<file path="src/rtl/csr_sysop_exec.sv">
// Machine-mode CSR / system-op executor: CSR read-modify-write, ECALL/EBREAK trap entry and MRET,
// one request at a time, with a registered response and fetch redirect.
module csr_sysop_exec #(
    parameter int unsigned     XLEN        = 64,
    parameter logic [XLEN-1:0] RESET_MTVEC = XLEN'(64'h0000_0000_8000_0000)
) (
    input  logic            clk,
    input  logic            rst_n,
    input  logic            req_valid,
    output logic            req_ready,
    input  logic [4:0]      e_cause,
    input  logic [XLEN-1:0] e_tval,
    input  logic [XLEN-1:0] pc,
    input  logic [XLEN-1:0] rs1_data,
    input  logic            flush,
    output logic            resp_valid,
    input  logic            resp_ready,
    output logic [XLEN-1:0] rd_data,
    output logic            redirect,
    output logic [XLEN-1:0] redirect_pc
);
    localparam logic [4:0] SysopEcall  = 5'd1;
    localparam logic [4:0] SysopEbreak = 5'd2;
    localparam logic [4:0] SysopRet    = 5'd3;
    localparam logic [4:0] SysopCsrW   = 5'd4;
    localparam logic [4:0] SysopCsrS   = 5'd5;
    localparam logic [4:0] SysopCsrC   = 5'd6;

    typedef enum logic [2:0] {StIdle, StCsrRd, StCsrWr, StTrap, StRet, StResp} state_e;

    state_e          state_q;
    logic [4:0]      cause_q;
    logic [11:0]     addr_q;
    logic [XLEN-1:0] pc_q, rs1_q, old_q;
    logic [XLEN-1:0] trap_cause_q, trap_val_q;
    logic            mie_q, mpie_q;
    logic [XLEN-1:0] mtvec_q, mscratch_q, mepc_q, mcause_q, mtval_q;
    logic [XLEN-1:0] csr_rdata, csr_wdata;
    logic            unused_tval;

    assign unused_tval = ^e_tval[XLEN-1:12];

    function automatic logic csr_mapped(input logic [11:0] a);
        return (a == 12'h300) || (a == 12'h305) || (a == 12'h340) || (a == 12'h341) ||
               (a == 12'h342) || (a == 12'h343);
    endfunction

    always_comb begin
        csr_rdata = '0;
        case (addr_q)
            12'h300: begin
                csr_rdata[3] = mie_q;
                csr_rdata[7] = mpie_q;
            end
            12'h305: csr_rdata = mtvec_q;
            12'h340: csr_rdata = mscratch_q;
            12'h341: csr_rdata = mepc_q;
            12'h342: csr_rdata = mcause_q;
            12'h343: csr_rdata = mtval_q;
            default: csr_rdata = '0;
        endcase
    end

    always_comb begin
        case (cause_q)
            SysopCsrS: csr_wdata = old_q | rs1_q;
            SysopCsrC: csr_wdata = old_q & ~rs1_q;
            default:   csr_wdata = rs1_q;
        endcase
    end

    always_ff @(posedge clk) begin
        if (!rst_n) begin
            state_q      <= StIdle;
            cause_q      <= '0;
            addr_q       <= '0;
            pc_q         <= '0;
            rs1_q        <= '0;
            old_q        <= '0;
            trap_cause_q <= '0;
            trap_val_q   <= '0;
            mie_q        <= 1'b0;
            mpie_q       <= 1'b0;
            mtvec_q      <= RESET_MTVEC;
            mscratch_q   <= '0;
            mepc_q       <= '0;
            mcause_q     <= '0;
            mtval_q      <= '0;
            req_ready    <= 1'b1;
            resp_valid   <= 1'b0;
            rd_data      <= '0;
            redirect     <= 1'b0;
            redirect_pc  <= '0;
        end else begin
            case (state_q)
                StIdle: begin
                    if (req_valid && !flush) begin
                        cause_q   <= e_cause;
                        addr_q    <= e_tval[11:0];
                        pc_q      <= pc;
                        rs1_q     <= rs1_data;
                        req_ready <= 1'b0;
                        case (e_cause)
                            SysopCsrW, SysopCsrS, SysopCsrC: begin
                                if (csr_mapped(e_tval[11:0])) begin
                                    state_q <= StCsrRd;
                                end else begin
                                    state_q      <= StTrap;
                                    trap_cause_q <= XLEN'(2);
                                    trap_val_q   <= XLEN'(e_tval[11:0]);
                                end
                            end
                            SysopEcall: begin
                                state_q      <= StTrap;
                                trap_cause_q <= XLEN'(11);
                                trap_val_q   <= '0;
                            end
                            SysopEbreak: begin
                                state_q      <= StTrap;
                                trap_cause_q <= XLEN'(3);
                                trap_val_q   <= pc;
                            end
                            SysopRet: state_q <= StRet;
                            5'd0: begin
                                state_q    <= StResp;
                                resp_valid <= 1'b1;
                            end
                            default: begin
                                state_q      <= StTrap;
                                trap_cause_q <= XLEN'(2);
                                trap_val_q   <= '0;
                            end
                        endcase
                    end
                end
                StCsrRd: begin
                    if (flush) begin
                        state_q   <= StIdle;
                        req_ready <= 1'b1;
                    end else begin
                        old_q   <= csr_rdata;
                        state_q <= StCsrWr;
                    end
                end
                StCsrWr: begin
                    // The write commits even when flushed; only the response is dropped.
                    case (addr_q)
                        12'h300: begin
                            mie_q  <= csr_wdata[3];
                            mpie_q <= csr_wdata[7];
                        end
                        12'h305: mtvec_q    <= csr_wdata;
                        12'h340: mscratch_q <= csr_wdata;
                        12'h341: mepc_q     <= {csr_wdata[XLEN-1:2], 2'b00};
                        12'h342: mcause_q   <= csr_wdata;
                        12'h343: mtval_q    <= csr_wdata;
                        default: ;
                    endcase
                    if (flush) begin
                        state_q   <= StIdle;
                        req_ready <= 1'b1;
                    end else begin
                        state_q    <= StResp;
                        resp_valid <= 1'b1;
                        rd_data    <= old_q;
                    end
                end
                StTrap: begin
                    if (flush) begin
                        state_q   <= StIdle;
                        req_ready <= 1'b1;
                    end else begin
                        mepc_q      <= {pc_q[XLEN-1:2], 2'b00};
                        mcause_q    <= trap_cause_q;
                        mtval_q     <= trap_val_q;
                        mpie_q      <= mie_q;
                        mie_q       <= 1'b0;
                        state_q     <= StResp;
                        resp_valid  <= 1'b1;
                        redirect    <= 1'b1;
                        redirect_pc <= {mtvec_q[XLEN-1:2], 2'b00};
                    end
                end
                StRet: begin
                    if (flush) begin
                        state_q   <= StIdle;
                        req_ready <= 1'b1;
                    end else begin
                        mie_q       <= mpie_q;
                        mpie_q      <= 1'b1;
                        state_q     <= StResp;
                        resp_valid  <= 1'b1;
                        redirect    <= 1'b1;
                        redirect_pc <= mepc_q;
                    end
                end
                StResp: begin
                    if (flush || resp_ready) begin
                        state_q     <= StIdle;
                        req_ready   <= 1'b1;
                        resp_valid  <= 1'b0;
                        rd_data     <= '0;
                        redirect    <= 1'b0;
                        redirect_pc <= '0;
                    end
                end
                default: begin
                    state_q   <= StIdle;
                    req_ready <= 1'b1;
                end
            endcase
        end
    end

endmodule

</file>
<file path="config.mk">
export PLATFORM = asap7
export DESIGN_NAME = csr_sysop_exec
export DESIGN_NICKNAME = d
export VERILOG_FILES = /design/src/rtl/csr_sysop_exec.sv
export SDC_FILE = /design/constraint.sdc
export NUM_CORES = 2
export LEC_CHECK = 0
export BUFFER_PORTS_ARGS = -buffer_cell BUFx2_ASAP7_75t_R
export CORE_MARGIN = 1
export CORE_UTILIZATION = 54
export CORNER = BC
export CTS_CLUSTER_DIAMETER = 10
export DETAILED_ROUTE_END_ITERATION = 7
export GPL_TIMING_DRIVEN = 0
export PLACE_DENSITY = 0.87
export SYNTH_ARGS = -nofsm -noshare
export SYNTH_HDL_FRONTEND = slang
export SYNTH_SLANG_ARGS = --single-unit
</file>
<file path="constraint.sdc">
# times in ps, capacitances in fF
create_clock -name clk -period 210 [get_ports clk]
set_clock_uncertainty 5 [all_clocks]
set_input_delay 42 -clock clk [delete_from_list [all_inputs] [get_ports clk]]
set_output_delay 42 -clock clk [all_outputs]
set_load 1 [all_outputs]
</file>
==> impl_metrics.csv <==
group,metric,value,unit
status,status,"complete, but fails checks",
status,violations,"negative setup slack",
synth,synth_top_cell_area_share,0.4494,
routing,m4_length,2.311,mm
power,p_leak,386.0,nW
die,die-area,994.5,um2
worst_setup_path,rr_worst_depth,9,
routing,wl_per_cell,3.047,um
clock_network,clock-sinks,726,
sta,worst_pin_slew,142.5,ps
synth,synth_area_per_cell,0.1371,um2
hold_path,min_path_cells,4,
synth,synthTopCellsByArea,"DFFHQNx1, OA211x2, AO32x1",
synth,syn_area,471.1,um2
placement,place_inst,3986,
sta,fin_ws,-43.08,ps
finish,antennaDiodeCount,0,
routing,drc,0,
die,std_cell_rows,109,
die,die_w,31.54,um
clock_network,cts_tree,"built",
synth,synth_cell_type_count,39,
sta,hold_violations,0,
placement,dp_slack,-69.75,ps
power,p_total,15.52,mW
finish,area_growth,18.11,%
routing,dr.pass1.iters,5,
global_route,grt_pass1_vias,33634,
synth,syn_inst,3436,
power,p_per_area,27890,mW/mm2
routing,viasPerCell,8.579,
routing,ant_nets,0,
global_route,grt_start_max_net_pins,28,
synth,ys_seq_elements,726,
routing,m2_length,4.258,mm
synth,postSynth.asyncResetShare,0,
global_route,track_usage,0.1569,
finish,final_nets,4337,
die,initial_core_util,0.5429,
worst_setup_path,endpoint_kind,"flip-flop",
die,ioPinCount,333,
finish,stdcell_area,556.4,um2
sta,timing.final.crit_share,1.205,
sta,maxSlewViolCount,0,
finish,final_cell_count_no_fill,4436,
die,core-area,867.7,um2
finish,final_core_util,0.6413,
synth,yosysTopAreaCell,"DFFHQNx1",
clock_network,cts-root-buf,"BUFx8",
sta,grt_setup_unrepaired,"yes",
placement,gp_congestion,0.6556,
clock_network,clkTransAtPathRegs,15,ps
global_route,grt_pass1_wl,19.54,mm
routing,wl_m3,6.406,mm
sta,setup_violations,711,
worst_setup_path,critical-path-max-stage-delay,42,ps
synth,synth-warning-count,1,
worst_setup_path,slowest_stage,"DFFHQNx1",
worst_setup_path,cp-start-kind,"flip-flop",
worst_setup_path,cp_max_fo,11,
worst_setup_path,worstSetupPathType,"reg -> reg",
worst_setup_path,required,267,ps
finish,drive_gt1_frac,0.4958,
die,die_h,31.54,um
clock_network,cts_max_level,2,
global_route,grt-ovfl-total,0,
synth,ys_seq_area_frac,0.4494,
sta,final.min_clock_period,253.1,ps
clock_network,clockBufferDepth,3,
clock_network,numCtsBuffers,38,
placement,portBuffers,276,
placement,dp_hpwl,9.570,mm
sta,maxSlewHeadroom,0.5548,
worst_setup_path,critPathArrivalTime,310,ps
routing,routed_wl,13.52,mm
placement,dpl_cell_area,503.5,um2
power,peakVddDrop,10.80,mV
sta,timing.fmax,3.951,GHz
synth,synth_flop_cell,"DFFHQNx1",
worst_setup_path,path_cells,"NAND2x1, OR4x2, OR3x1, BUFx6f, OR2x6, BUFx12f, BUFx12f, NAND2x1, OA211x2",
routing,drt_first_iter_violations,1174,
flow_run,cap_violations,0,
routing,vias,38056,
hold_path,min_path_type,"in -> reg",
clock_network,clock_latency,76,ps
-- path summary, 6_finish.rpt --
path                   startpoint               to  slack [ps]
hold / removal             pc[24]   trap_val_q[24]           2
hold reg to reg   redirect_pc[53]  redirect_pc[53]          35
setup / recovery        addr_q[5]   mscratch_q[28]         -43
setup reg to reg        addr_q[5]   mscratch_q[28]         -43
-- timing repair --
action | in CTS | in global routing
gates resized for setup | 191 | 12
pin swaps | 17 | 6
hold buffers | 325 | 3
hold endpoints to repair | 196 | 3
gates cloned | 18 | 2
setup buffers | 34 | 1
setup endpoints to repair | 717 | 716
-- layer usage --
metal | part of all wire | GRT usage | vias to the layer above
M7 | 0.0011 | 0.001668 | -
M6 | 0.0017 | 0 | 6
M5 | 0.037 | 0.03598 | 31
M4 | 0.17 | 0.05979 | 486
M3 | 0.47 | 0.3205 | 3814
M2 | 0.31 | 0.3488 | 20048
M1 | - | - | 13671
-- flip-flops by register name (all words and copies together) (netlist names), 12 cells and up --
name         count
mcause_q        64
mscratch_q      64
mtval_q         64
mtvec_q         64
old_q           64
rd_data         64
rs1_q           64
trap_val_q      64
mepc_q          62
pc_q            62
redirect_pc     62
addr_q          12
-- placed cells by master, fill, tap and decap left out, types with 3 or more instances in the layout --
cell type / Yosys / routed
AND2x2: 70 / 69
AND3x1: 13 / 12
AND4x1: 5 / 5
AO21x1: 17 / 16
AO22x1: 11 / 11
AO32x1: 227 / 227
AO32x2: 11 / 11
AOI211x1: 122 / 122
AOI21x1: 4 / 4
BUFx12: 0 / 8
BUFx12f: 6 / 26
BUFx16f: 0 / 36
BUFx2: 270 / 815
BUFx24: 0 / 3
BUFx3: 46 / 64
BUFx4f: 8 / 20
BUFx6f: 12 / 81
BUFx8: 0 / 5
DFFHQNx1: 726 / 726
INVx1: 529 / 526
INVx2: 2 / 3
INVx3: 1 / 5
NAND2x1: 164 / 136
NAND2x2: 2 / 30
NOR2x1: 8 / 8
OA211x2: 538 / 538
OA21x2: 68 / 68
OA222x2: 62 / 62
OAI21x1: 66 / 66
OAI22x1: 75 / 75
OR2x2: 200 / 198
OR2x6: 1 / 3
OR3x1: 155 / 152
OR3x2: 1 / 4
OR4x1: 8 / 8
-- cells by family (layout without fill, tap and decap cells) --
| family | count (synthesis) | after routing | synth area share |
|---|---|---|---|
| compound gates | 1202 | 1202 | 0.3226 |
| simple gates | 631 | 632 | 0.1183 |
| other cells | 1 | 2 | 0.00009285 |
| buf+inv | 874 | 1599 | 0.1089 |
| flops | 726 | 726 | 0.4494 |
| xor+xnor | 2 | 2 | 0.0006809 |
-- through the flow --
stage | setup TNS (ps) | hold slack [ps]
final | -17231 | 1.640
after global routing | -18576 | 0.6374
after CTS | -13099 | 0.06203
after detailed placement | -29265 | 35.02
after global placement | -28600 | 35.32
after floorplan | -3915 | 34.04
-- Yosys cell counts, types with 2 or more instances --
| master | n |
|---|---|
| OR2x2 | 200 |
| AO32x1 | 227 |
| OAI22x1 | 75 |
| BUFx4f | 8 |
| AO32x2 | 11 |
| BUFx2 | 270 |
| AO22x1 | 11 |
| OA222x2 | 62 |
| INVx1 | 529 |
| INVx2 | 2 |
| NAND2x1 | 164 |
| AND4x1 | 5 |
| DFFHQNx1 | 726 |
| OA21x2 | 68 |
| OA211x2 | 538 |
| BUFx3 | 46 |
| NOR2x1 | 8 |
| AO21x1 | 17 |
| OAI21x1 | 66 |
| AND2x2 | 70 |
| BUFx12f | 6 |
| OR3x1 | 155 |
| BUFx6f | 12 |
| OR4x1 | 8 |
| NAND2x2 | 2 |
| AOI211x1 | 122 |
| AOI21x1 | 4 |
| AND3x1 | 13 |
-- power breakdown --
| group | internal [mW] | switching (mW) | total [mW] |
|---|---|---|---|
| sequential | 6.25 | 0.423 | 6.68 |
| clock | 2.22 | 1.91 | 4.14 |
| combinational | 2.35 | 2.35 | 4.71 |
| total | 10.8 | 4.69 | 15.5 |
-- cell type report --
type	count	area [um2]
Inverter	532	23.43
Fill cell	3967	311.3
Buffer	341	35.05
Multi-Input combinational cell	1836	210.3
Timing Repair inverter	1	0.07290
Clock inverter	7	1.210
Tap cell	273	7.961
Sequential cell	726	211.7
Clock buffer	61	16.39
Timing Repair Buffer	657	50.26
Tie cell	2	0.08748
-- worst max-delay path, delay by kind of cell (launching register included) --
kind                   cells  cell delay [ps]
AOI/OAI and AO/OA          1               20
buffers and inverters      3               54
DFF                        1               42
and+or+nand+nor            5              104
Note: power is estimated with default switching activity, not from simulation.
